File: src/rtl/mont_pkg.sv
// Shared constants, coefficient type and stage-enable helper for the Montgomery pipeline.
// MONT_CANON_EN selects the four-stage canonicalising build.
package mont_pkg;

  localparam int COEFF_W = 16;
  localparam int KYBER_Q = 3329;
  localparam int QINV    = -3327;
  localparam int MONT    = -1044;

  typedef logic signed [COEFF_W-1:0] coeff_t;

`ifdef MONT_CANON_EN
  localparam int STAGES = 4;
`else
  localparam int STAGES = 3;
`endif

  // Stage k may load when any slot from k to the output is free or the output drains.
  function automatic logic [STAGES-1:0] stage_enables(input logic [STAGES-1:0] v,
                                                      input logic out_ready);
    logic [STAGES-1:0] mask;
    logic [STAGES-1:0] en;
    en = '0;
    for (int k = 0; k < STAGES; k++) begin
      mask = '0;
      for (int j = 0; j < k; j++) mask[j] = 1'b1;
      en[k] = out_ready | ~&(v | mask);
    end
    return en;
  endfunction

endpackage

File: src/rtl/mont_lane.sv
// One lane of the signed Montgomery reduction datapath (S1..S3, plus S4 under MONT_CANON_EN).
// Stage loads are driven by the shared enable vector from the top-level handshake.
module mont_lane #(
  parameter int W    = 16,
  parameter int Q    = mont_pkg::KYBER_Q,
  parameter int QINV = mont_pkg::QINV
) (
  input  logic                          clk,
  input  logic                          rst,
  input  logic [mont_pkg::STAGES-1:0]   en_i,
  input  logic [2*W-1:0]                a_i,
  output logic [W-1:0]                  r_o
);
  import mont_pkg::*;

  localparam logic [W-1:0]   QINV_W = W'(QINV);
  localparam logic [2*W-1:0] Q_2W   = (2*W)'(Q);

  logic [2*W-1:0] a1_q, a2_q, p2_q, p2_d;
  logic [W-1:0]   t1_q, t1_d, r3_q, r3_d;

  // Only the low W bits of a*QINV are needed, so a W-bit multiply suffices.
  assign t1_d = a_i[W-1:0] * QINV_W;
  assign p2_d = {{W{t1_q[W-1]}}, t1_q} * Q_2W;
  assign r3_d = W'(($signed(a2_q) - $signed(p2_q)) >>> W);

`ifdef MONT_CANON_EN
  localparam logic [W-1:0] Q_W = W'(Q);
  logic [W-1:0] r4_q, r4_d;

  assign r4_d = r3_q[W-1] ? r3_q + Q_W : r3_q;
  assign r_o  = r4_q;
`else
  assign r_o  = r3_q;
`endif

  always_ff @(posedge clk) begin
    if (rst) begin
      a1_q <= '0;
      t1_q <= '0;
      a2_q <= '0;
      p2_q <= '0;
      r3_q <= '0;
`ifdef MONT_CANON_EN
      r4_q <= '0;
`endif
    end else begin
      if (en_i[0]) begin
        a1_q <= a_i;
        t1_q <= t1_d;
      end
      if (en_i[1]) begin
        a2_q <= a1_q;
        p2_q <= p2_d;
      end
      if (en_i[2]) r3_q <= r3_d;
`ifdef MONT_CANON_EN
      if (en_i[3]) r4_q <= r4_d;
`endif
    end
  end

endmodule

File: src/rtl/mont_reduce_pipe.sv
// Multi-lane stallable Montgomery reduction pipeline with valid/ready and a pass-through tag.
// Define MONT_CANON_EN to add the canonicalising stage (output in [0, Q), latency 4).
module mont_reduce_pipe #(
  parameter int W     = 16,
  parameter int Q     = mont_pkg::KYBER_Q,
  parameter int QINV  = mont_pkg::QINV,
  parameter int LANES = 4,
  parameter int TAG_W = 8
) (
  input  logic                   clk,
  input  logic                   rst,
  input  logic                   in_valid,
  output logic                   in_ready,
  input  logic [LANES*2*W-1:0]   in_data,
  input  logic [TAG_W-1:0]       in_tag,
  output logic                   out_valid,
  input  logic                   out_ready,
  output logic [LANES*W-1:0]     out_data,
  output logic [TAG_W-1:0]       out_tag
);
  import mont_pkg::*;

  logic [STAGES-1:0] v_q, v_d, en;
  logic [TAG_W-1:0]  tag_q [STAGES];

  always_comb begin
    en     = stage_enables(v_q, out_ready);
    v_d    = v_q;
    v_d[0] = en[0] ? in_valid : v_q[0];
    for (int k = 1; k < STAGES; k++) begin
      v_d[k] = en[k] ? v_q[k-1] : v_q[k];
    end
  end

  // Tags shadow the lane data registers so they stay in lockstep under stalls.
  always_ff @(posedge clk) begin
    if (rst) begin
      v_q <= '0;
      for (int k = 0; k < STAGES; k++) tag_q[k] <= '0;
    end else begin
      v_q <= v_d;
      if (en[0]) tag_q[0] <= in_tag;
      for (int k = 1; k < STAGES; k++) begin
        if (en[k]) tag_q[k] <= tag_q[k-1];
      end
    end
  end

  assign in_ready  = en[0];
  assign out_valid = v_q[STAGES-1];
  assign out_tag   = tag_q[STAGES-1];

  for (genvar g = 0; g < LANES; g++) begin : g_lane
    mont_lane #(
      .W    (W),
      .Q    (Q),
      .QINV (QINV)
    ) u_lane (
      .clk  (clk),
      .rst  (rst),
      .en_i (en),
      .a_i  (in_data[2*W*g +: 2*W]),
      .r_o  (out_data[W*g +: W])
    );
  end

endmodule
File: config.mk
export PLATFORM = ihp-sg13g2
export DESIGN_NAME = mont_reduce_pipe
export DESIGN_NICKNAME = d
export VERILOG_FILES = /design/src/rtl/mont_pkg.sv /design/src/rtl/mont_lane.sv /design/src/rtl/mont_reduce_pipe.sv
export SDC_FILE = /design/constraint.sdc
export NUM_CORES = 1
export LEC_CHECK = 0
export ABC_CLOCK_PERIOD_IN_PS = 6300
export BUFFER_PORTS_ARGS = -buffer_cell sg13g2_buf_1
export CAP_MARGIN = 20
export CORE_MARGIN = 30
export CORE_UTILIZATION = 49
export CTS_CLUSTER_SIZE = 8
export DETAILED_ROUTE_END_ITERATION = 10
export HOLD_SLACK_MARGIN = 0.03
export PLACE_DENSITY = 0.67
export SLEW_MARGIN = 20
export SYNTH_ARGS = -nofsm -noshare
export SYNTH_HDL_FRONTEND = slang
export SYNTH_SLANG_ARGS = --single-unit
export TNS_END_PERCENT = 30
File: constraint.sdc
create_clock -name clk -period 6.3 [get_ports clk]
set_clock_uncertainty 0.05 [all_clocks]
set_input_delay 0.315 -clock clk [delete_from_list [all_inputs] [get_ports clk]]
set_output_delay 0.315 -clock clk [all_outputs]
set_load 0.02 [all_outputs]
==> impl_metrics.yaml, run 1 <==
power_and_ir_drop:
  pwr-share-comb_pct: 33.5
  power.switching_mw: 3.10
  power.leakage_nw: 3800
  ir_worst_vdd_mv: 9.63
  power_mw: 10.4
  p_int_mw: 7.30
  seqPwrFrac_pct: 43.8
  powerDensity_nw_per_um2: 155
  p_clk_share_pct: 22.7
  sw_frac_of_total_pct: 29.8
setup_path:
  critPathMaxStageDelay_ps: 270
  cp_common_cell: "o21ai_1"
  setup.worst_path.start_class: "flop"
  critPathMaxFanout: 8
  required_ps: 6420
  path_class: "flop to flop"
  critPathSlowestCell: "or4_1"
  critPathArrivalTime_ps: 3460
  crit_path_end_kind: "flop"
  crit_chain: "buf_1 > buf_1 > xor2_1 > nand2_1 > o21ai_1 > xnor2_1 > xnor2_1 > a221oi_1 > or4_1 > a221oi_1 > o21ai_1 > a221oi_1 > o21ai_1 > or4_1 > a21o_2 > a21oi_2 > a21oi_2 > o21ai_1"
synthesis:
  synth_top_area_cell: "dfrbpq_1"
  synth_common_cells: "857 x nand2_1, 562 x a21oi_1, 435 x buf_1"
  avgSynthCellArea_um2: 12.9
  synth_top_area_share_pct: 34.3
  synth_area_um2: 61000
  synth_flop_cell: "dfrbpq_1"
  syn_inst: 4733
  synth_warnings: 1
  yosysSeqAreaShare_pct: 34.3
  yosysUniqueCellTypes: 34
  ys_ff_latch: 427
  synthTopCellsByArea: "dfrbpq_1 34%, nand2_1 10%, xnor2_1 8.9%"
  synth_most_common_cell: "nand2_1"
cts:
  hold_buffers: 0
  clkLatencyLatePin_ps: 300
  htree_num_levels: 3
  cts_setup_buffers: 0
  root_buffer: "buf_16"
  cts.sinks: 427
  clk_pin_slew_ps: 30
  numCtsBuffers: 63
  cts_repair_resize_count: 0
  cts_tree: "built"
  cts_max_path_buffers: 3
grt:
  antenna_found_initial: 0
  grt_max_degree: 9
  grt_pass1_wl_um: 193000
  overflow: 0
  grt.total_usage_pct: 9.12
  grt_pass1_vias: 30400
placed_design:
  dp.cells: 5220
  gp_congestion: 0.536
  pre_cts_ws_ps: 2990
  port_buffers: 213
  dpl.hpwl_um: 99200
  placed_area_um2: 64200
timing:
  rsz0062_at_grt: "false"
  fanout_violations: 0
  min_period_ps: 3340
  fmax_mhz: 299
  worst_pin_slew_ps: 744
  post-route-period-util_pct: 53.1
  drv_slew: 0
  setup_viol: 0
  setup_tns_ps: 0
  hold_viol: 0
  slew_headroom_pct: 70.3
  worst_hold_slack_ps: 144
  setup_ws_ps: 2960
final_layout:
  fin_area_um2: 67200
  final_nets: 5425
  fin_util_pct: 54.2
  syn2layout_area_growth_pct: 10.1
  antenna_cells: 0
  finalNonFillerCells: 5286
  final_layout_size_suffix_gt1_share_pct: 1.34
die:
  dieHeight_um: 413
  start_util_pct: 49.2
  core-area_um2: 124000
  die_area_um2: 170000
  n_tap_cell: 0
  ioPinCount: 214
  die_w_um: 413
  rows: 93
min_path:
  hold_class: "input pin to flop"
outcome:
  status: "completed"
detailed_routing:
  drc: 0
  wl_per_cell_um: 23.1
  ant_nets: 0
  vias: 30200
  firstDrtPassIters: 5
  drt-total-wl_um: 122000
  drtIter0Drc: 1442
  routed_via_density: 5.70
run:
  cap_viol_max_count: 0
[power by group through the flow]
stage | Clock (mW) | Combinational [mW] | Sequential, mW
4_1_cts | 2.39 | 3.50 | 4.56
6_report | 2.36 | 3.48 | 4.55
5_1_grt | 2.49 | 3.91 | 4.60
2_1_floorplan | 0 | 2.83 | 4.50
3_3_place_gp | 0 | 3.42 | 4.58
3_5_place_dp | 0 | 3.48 | 4.59
[sequential cells by signal, summed over array words and instances, names as in the netlist]
signal and cells:
g_lane.u_lane.p2_q 80, g_lane.u_lane.t1_q 64, v_q 3, g_lane.u_lane.r_o 64
g_lane.u_lane.a2_q 96, tag_q 24, g_lane.u_lane.a1_q 96
[metal layers]
metal | wire length [um] | vias up | track usage (%)
Metal1 | - | 16500 | -
Metal2 | 66800 | 13300 | 22.5
Metal3 | 53500 | 376 | 14.6
Metal4 | 1980 | 4 | 0.0853
Metal5 | 6 | - | 0
[logic make-up after synthesis]
logic type / Yosys count / synth area share (%)
AOI/OAI and AO/OA: 999 / 15.8
xor gates and xnor gates: 477 / 11.4
other: 1 / 0.0119
and+or+nand+nor: 2077 / 27.9
DFF: 427 / 34.3
muxes: 90 / 2.74
buffers and inverters: 662 / 8.00
[critical path, delay by kind of cell, from the launching register on]
family	cells	cell delay [ps]
AOI/OAI and AO/OA	10	1490
and+or+nand+nor	3	590
xor gates and xnor gates	3	470
buffers and inverters	2	400
DFF	1	200
[cell type report]
| class | count | area [um^2] |
|---|---|---|
| Clock buffer | 66 | 2990 |
| Inverter | 156 | 849 |
| Timing Repair Buffer | 567 | 4120 |
| Fill cell | 7321 | 56700 |
| Sequential cell | 427 | 20900 |
| Multi-Input combinational cell | 3643 | 35200 |
| Tie cell | 427 | 3100 |
[cell usage in the layout, fill, tap and decap left out]
cell type  instances
nand3_1           86
and3_1            17
a21o_1            42
nor2_1           376
a21o_2             1
nand4_1           39
mux4_1             2
nor2b_1          167
mux2_1            88
a22oi_1           58
a21oi_2            3
xnor2_1          372
inv_1            156
buf_1            567
nor4_1            21
or4_1             11
xor2_1           105
nor2b_2            1
nor3_1           141
dfrbpq_1         427
a221oi_1          49
or2_1             42
buf_16            66
or3_1             13
and2_1            66
nand3b_1          22
tiehi            427
nand2_1          857
a21oi_1          562
nand2b_1         214
o21ai_1          284
and4_1             4
[worst paths after layout]
kind,from,slack [ps],endpoint,cells past startpoint
max,g_lane[0].u_lane.t1_q[3]$_SDFFE_PP0P_,2960,g_lane[0].u_lane.p2_q[25]$_SDFFE_PP0P_,18
min,in_data[16],140,g_lane[0].u_lane.a1_q[16]$_SDFFE_PP0P_,3
max reg2reg,g_lane[0].u_lane.t1_q[3]$_SDFFE_PP0P_,2960,g_lane[0].u_lane.p2_q[25]$_SDFFE_PP0P_,18
min reg2reg,tag_q[0][23]$_SDFFCE_PN0P_,240,tag_q[0][23]$_SDFFCE_PN0P_,2
Note: power is estimated with default switching activity, not from simulation.
==> run 2: changes to the inputs <==
--- a/config.mk
+++ b/config.mk
@@ -5,7 +5,7 @@
 export SDC_FILE = /design/constraint.sdc
 export NUM_CORES = 1
 export LEC_CHECK = 0
-export ABC_CLOCK_PERIOD_IN_PS = 6300
+export ABC_CLOCK_PERIOD_IN_PS = 3200
 export BUFFER_PORTS_ARGS = -buffer_cell sg13g2_buf_1
 export CAP_MARGIN = 20
 export CORE_MARGIN = 30
==> constraint.sdc (replaced) <==
create_clock -name clk -period 3.2 [get_ports clk]
set_clock_uncertainty 0.05 [all_clocks]
set_input_delay 0.16 -clock clk [delete_from_list [all_inputs] [get_ports clk]]
set_output_delay 0.16 -clock clk [all_outputs]
set_load 0.02 [all_outputs]
==> impl_metrics.yaml, run 2 (same netlist as run 1, synthesis figures left out) <==
outcome:
  status: "completed"
detailed_routing:
  firstDrtPassIters: 5
  routed_via_density: 5.67
  drt-total-wl_um: 125000
  wl_metal4_um: 2340
  ant_nets: 0
  metal3_length_um: 53800
  drc: 0
  drtIter0Drc: 1573
  vias: 30800
  highest_layer: "Metal5"
  wl_per_cell_um: 22.9
  wl_metal2_um: 68400
final_layout:
  final_nets: 5575
  syn2layout_area_growth_pct: 13.7
  final_common_cell: "nand2_1"
  antenna_cells: 0
  reg_top3: "g_lane.u_lane.a1_q: 96 flops, g_lane.u_lane.a2_q: 96 flops, g_lane.u_lane.p2_q: 80 flops"
  final_layout_size_suffix_gt1_share_pct: 1.71
  n_fill_cell: 7105
  final_cell_mix: "857 x nand2_1, 586 x buf_1, 560 x a21oi_1"
setup_path:
  path_class: "flop to flop"
  cp_common_cell: "o21ai_1"
  setup.worst_path.start_class: "flop"
  crit_path_end_kind: "flop"
  critPathArrivalTime_ps: 3150
  crit_chain: "buf_1 > nand2b_1 > a21oi_1 > o21ai_1 > xnor2_1 > xnor2_1 > and3_1 > or4_1 > a221oi_1 > o21ai_1 > a221oi_1 > o21ai_1 > or4_1 > a21o_2 > a21oi_2 > a21oi_2 > o21ai_1"
  critPathMaxFanout: 7
  critPathSlowestCell: "or4_1"
  cp.depth: 17
  critPathMaxStageDelay_ps: 270
  rr_worst_depth: 17
  cp_top_family: "compound AO/OA/AOI/OAI gates"
  required_ps: 3320
  path_buf_inv: 1
grt:
  grt.total_usage_pct: 9.31
  antenna_found_initial: 0
  grt_pass1_vias: 31000
  grt_pass1_wl_um: 197000
  grt_max_degree: 9
  overflow: 0
power_and_ir_drop:
  p_clk_share_pct: 22.5
  p_int_mw: 14.5
  powerDensity_nw_per_um2: 297
  power_mw: 20.6
  sw_frac_of_total_pct: 29.7
  power.leakage_nw: 3720
  ir_worst_vdd_mv: 16.1
  power.switching_mw: 6.12
  pwr-share-comb_pct: 33.9
  seqPwrFrac_pct: 43.5
die:
  rows: 93
  start_util_pct: 49.2
  n_tap_cell: 0
  core-area_um2: 124000
  die_area_um2: 170000
  ioPinCount: 214
  die_w_um: 413
  dieHeight_um: 413
cts:
  cts.sinks: 427
  cts_tree: "built"
  cts_max_path_buffers: 3
  numCtsBuffers: 63
  clkLatencyLatePin_ps: 300
  root_buffer: "buf_16"
  htree_num_levels: 3
  clk_pin_slew_ps: 30
timing:
  worst_pin_slew_ps: 483
  post-route-period-util_pct: 94.7
  setup_ws_ps: 170
  drv_slew: 0
  hold_viol: 0
  rsz0062_at_grt: "true"
  setup_viol: 0
  min_period_ps: 3030
  fanout_violations: 0
  fmax_mhz: 330
  slew_headroom_pct: 80.7
placed_design:
  pre_cts_ws_ps: 101
  dpl.hpwl_um: 98900
  gp_congestion: 0.533
  port_buffers: 213
run:
  cap_viol_max_count: 0
min_path:
  hold_class: "input pin to flop"
  hold-path-cell-count: 3
==> run 2: cell count changes in the layout (fill, tap and decap cells not counted), sizes merged <==
cell         delta
buf            +35
dlygate4sd3   +115
==> run 2: area by class of cell <==
cell class / count / area [um^2] / share of cell area (%)
inverters: 156 / 849 / 1.22
repair buffers: 717 / 6300 / 9.08
clock buffers: 66 / 2990 / 4.32
multi-input cells: 3643 / 35200 / 50.8
flip-flops and latches: 427 / 20900 / 30.2
tie cells: 427 / 3100 / 4.47
==> run 2: stage by stage <==
stage / TNS, ps / cells / hold WS (ps) / cell area [um^2] / util, %
2_1_floorplan: 0 / 5159 / 213 / 64100 / -
3_3_place_gp: 0 / 5241 / 231 / 64400 / 52.0
3_5_place_dp: 0 / 5241 / 234 / 64400 / 52.0
4_1_cts: 0 / 5422 / 39.3 / 69200 / 55.9
5_1_grt: -51.8 / 5436 / 58.6 / 69400 / 56.0
6_report: 0 / 5436 / 104 / 69400 / 56.0
==> run 2: timing repair <==
| action | 4_1_cts | 5_1_grt |
|---|---|---|
| hold buffers | 115 | 0 |
| endpoints found under the hold margin | 115 | 0 |
| setup endpoints to repair | 0 | 12 |
| gates resized for setup | 0 | 8 |
| setup buffers | 0 | 14 |
==> run 2: power groups by stage <==
stage | registers, mW | logic [mW] | clock network, mW
after global routing | 9.06 | 7.82 | 4.89
final | 8.96 | 6.99 | 4.64
after global placement | 9.01 | 6.75 | 0
after floorplan | 8.86 | 5.58 | 0
after detailed placement | 9.03 | 6.86 | 0
after CTS | 8.97 | 6.97 | 4.69
==> run 2: final timing paths <==
kind | startpoint | endpoint | slack (ps)
max | g_lane[0].u_lane.t1_q[4]$_SDFFE_PP0P_ | g_lane[0].u_lane.p2_q[25]$_SDFFE_PP0P_ | 170
min | in_data[98] | g_lane[3].u_lane.t1_q[2]$_SDFFE_PP0P_ | 100
min reg2reg | g_lane[3].u_lane.r_o[14]$_SDFFE_PP0P_ | g_lane[3].u_lane.r_o[14]$_SDFFE_PP0P_ | 240
max reg2reg | g_lane[0].u_lane.t1_q[4]$_SDFFE_PP0P_ | g_lane[0].u_lane.p2_q[25]$_SDFFE_PP0P_ | 170
==> run 2: worst reg2reg max path, stage by stage (launching register included) <==
cell	delay (ps)
dfrbpq_1	230
buf_1	150
nand2b_1	90
a21oi_1	140
o21ai_1	90
xnor2_1	180
xnor2_1	160
and3_1	120
or4_1	230
a221oi_1	220
o21ai_1	170
a221oi_1	260
o21ai_1	110
or4_1	270
a21o_2	170
a21oi_2	80
a21oi_2	70
o21ai_1	100
==> run 2: per-layer routing <==
layer	track usage [%]	vias up
Metal4	0.0536	2
Metal5	0	-
Metal3	14.7	414
Metal2	23.4	13700
Metal1	-	16700
==> run 3: changes to the inputs <==
--- a/config.mk
+++ b/config.mk
@@ -17,5 +17,6 @@
 export SLEW_MARGIN = 20
 export SYNTH_ARGS = -nofsm -noshare
 export SYNTH_HDL_FRONTEND = slang
+export SYNTH_HIERARCHICAL = 1
 export SYNTH_SLANG_ARGS = --single-unit
 export TNS_END_PERCENT = 30
==> impl_metrics.yaml, run 3 <==
setup_path:
  setup.worst_path.start_class: "flop"
  critPathSlowestCell: "nor4_2"
  path_buf_inv: 2
  path_class: "flop to flop"
  cp_top_family: "simple AND/OR/NAND/NOR gates"
  crit_chain: "buf_1 > inv_1 > or4_1 > o21ai_1 > nand3_1 > nand2_2 > mux2_1 > xnor2_1 > nor4_2 > a221oi_1 > nor4_2 > xnor2_1 > a21oi_1"
  critPathArrivalTime_ps: 2700
  crit_path_end_kind: "flop"
  required_ps: 3320
  critPathMaxFanout: 8
  critPathMaxStageDelay_ps: 290
timing:
  post-route-period-util_pct: 80.6
  worst_pin_slew_ps: 459
  drv_slew: 0
  fanout_violations: 0
  fmax_mhz: 388
  min_period_ps: 2580
  rsz0062_at_grt: "false"
  setup_viol: 0
  slew_headroom_pct: 81.7
  hold_viol: 0
  setup_tns_ps: 0
min_path:
  hold_class: "input pin to flop"
final_layout:
  final_layout_size_suffix_gt1_share_pct: 1.84
  syn2layout_area_growth_pct: 13.9
  finalNonFillerCells: 5694
  final_cell_mix: "643 x a21oi_1, 605 x buf_1, 604 x nand2_1"
  reg_top3: "g_lane.u_lane/a1_q: 128 flops, g_lane.u_lane/a2_q: 96 flops, g_lane.u_lane/p2_q: 80 flops"
  final_common_cell: "a21oi_1"
  largest_register_ffs: 128
  n_fill_cell: 7437
  final_nets: 5833
  antenna_cells: 0
  largest_register: "g_lane.u_lane/a1_q"
placed_design:
  dpl.hpwl_um: 102000
  dp.cells: 5515
  gp_congestion: 0.501
  port_buffers: 213
grt:
  antenna_found_initial: 3
  grt_max_degree: 9
  grt.total_usage_pct: 9.15
  grt_pass1_vias: 33100
  overflow: 0
  grt_pass1_wl_um: 204000
detailed_routing:
  metal3_length_um: 54800
  wl_metal4_um: 3510
  firstDrtPassIters: 5
  drtIter0Drc: 1419
  drt-total-wl_um: 128000
  wl_per_cell_um: 22.4
  vias: 33000
  wl_metal2_um: 69200
  drc: 0
  ant_nets: 0
  routed_via_density: 5.80
synthesis:
  synth_top_area_cell: "dfrbpq_1"
  synth_warnings: 8
  synth_area_um2: 64100
  yosysUniqueCellTypes: 37
  synth_most_common_cell: "a21oi_1"
  synth_flop_cell: "dfrbpq_1"
  ys_ff_latch: 427
  synth_common_cells: "643 x a21oi_1, 604 x nand2_1, 427 x dfrbpq_1"
  avgSynthCellArea_um2: 13.2
  synth_top_area_share_pct: 32.6
  yosysSeqAreaShare_pct: 32.6
  syn_inst: 4867
  synthTopCellsByArea: "dfrbpq_1 33%, a21oi_1 9.1%, xnor2_1 7.9%"
cts:
  cts.sinks: 427
  htree_num_levels: 3
  clk_pin_slew_ps: 30
  clkLatencyLatePin_ps: 310
  cts_tree: "built"
  root_buffer: "buf_16"
  cts_repair_resize_count: 0
  cts_max_path_buffers: 3
  numCtsBuffers: 63
outcome:
  status: "completed"
die:
  ioPinCount: 214
  rows: 95
  n_tap_cell: 0
  die_w_um: 422
  start_util_pct: 49.4
  dieHeight_um: 422
  die_area_um2: 178000
  core-area_um2: 130000
power_and_ir_drop:
  powerDensity_nw_per_um2: 293
  power.leakage_nw: 3890
  ir_worst_vdd_mv: 10.3
run:
  cap_viol_max_count: 0
==> run 3: path summary, 6_finish.rpt <==
kind	to	cells past startpoint	slack [ps]	start
setup / recovery	g_lane[3].u_lane/p2_q[23]$_SDFFE_PP0P_	13	620	g_lane[3].u_lane/a1_q[4]$_SDFFE_PP0P_
hold / removal	g_lane[2].u_lane/a1_q[14]$_SDFFE_PP0P_	3	90	in_data[78]
setup reg to reg	g_lane[3].u_lane/p2_q[23]$_SDFFE_PP0P_	13	620	g_lane[3].u_lane/a1_q[4]$_SDFFE_PP0P_
hold reg to reg	tag_q[0][18]$_SDFFCE_PN0P_	2	240	tag_q[0][18]$_SDFFCE_PN0P_
==> run 3: metrics by stage <==
stage	total power, mW	hold slack [ps]	cell area, um^2	worst slack, ps	utilization [%]
2_1_floorplan	15.1	213	67200	1090	-
3_3_place_gp	16.6	232	68200	712	52.5
3_5_place_dp	16.7	234	68200	639	52.5
4_1_cts	21.5	30.5	73000	610	56.3
5_1_grt	22.7	43.5	73000	359	56.3
6_report	21.4	92.6	73000	621	56.3
==> run 3: what timing repair did <==
| item | CTS | global route |
|---|---|---|
| setup buffers | 0 | 0 |
| hold buffers | 113 | 0 |
| hold endpoints to repair | 117 | 0 |
==> run 3: final cells by class <==
type / instances / area [um^2] / share of cell area, %
timing repair buffer: 723 / 6290 / 8.61
clock buffer: 66 / 2990 / 4.10
tie: 427 / 3100 / 4.24
inverter: 153 / 838 / 1.15
sequential: 427 / 20900 / 28.6
multi-input combinational: 3898 / 38900 / 53.2
==> run 3: tightest hold or removal path, delay by kind of cell <==
family	cells	cell delay [ps]
AOI/OAI and AO/OA	1	60
buffers and inverters	1	110
and+or+nand+nor	1	60
==> run 3: report_power, final <==
group | internal, mW | switching, mW | total [mW]
Combinational | 3.44 | 4.45 | 7.89
Clock | 3.00 | 1.64 | 4.64
Sequential | 8.40 | 0.482 | 8.88
==> run 3: cell families (layout without fill, tap and decap cells) <==
kind of cell              count (synthesis)  in the layout  synth area share [%]
and+or+nand+nor                        2127           2127                  28.8
AOI/OAI and AO/OA                      1187           1187                  17.9
buffers and inverters                   537            942                  6.69
xor gates and xnor gates                452            452                  10.2
DFF                                     427            427                  32.6
muxes                                   132            132                  3.75
other                                     5            427                0.0566
==> run 3: metal layers <==
layer / GRT usage (%) / vias to the layer above / part of all wire, %
Metal1: - / 17900 / -
Metal2: 22.8 / 14500 / 54
Metal3: 14.5 / 571 / 43
Metal4: 0.0868 / 8 / 2.8
Metal5: 0 / - / 0.036
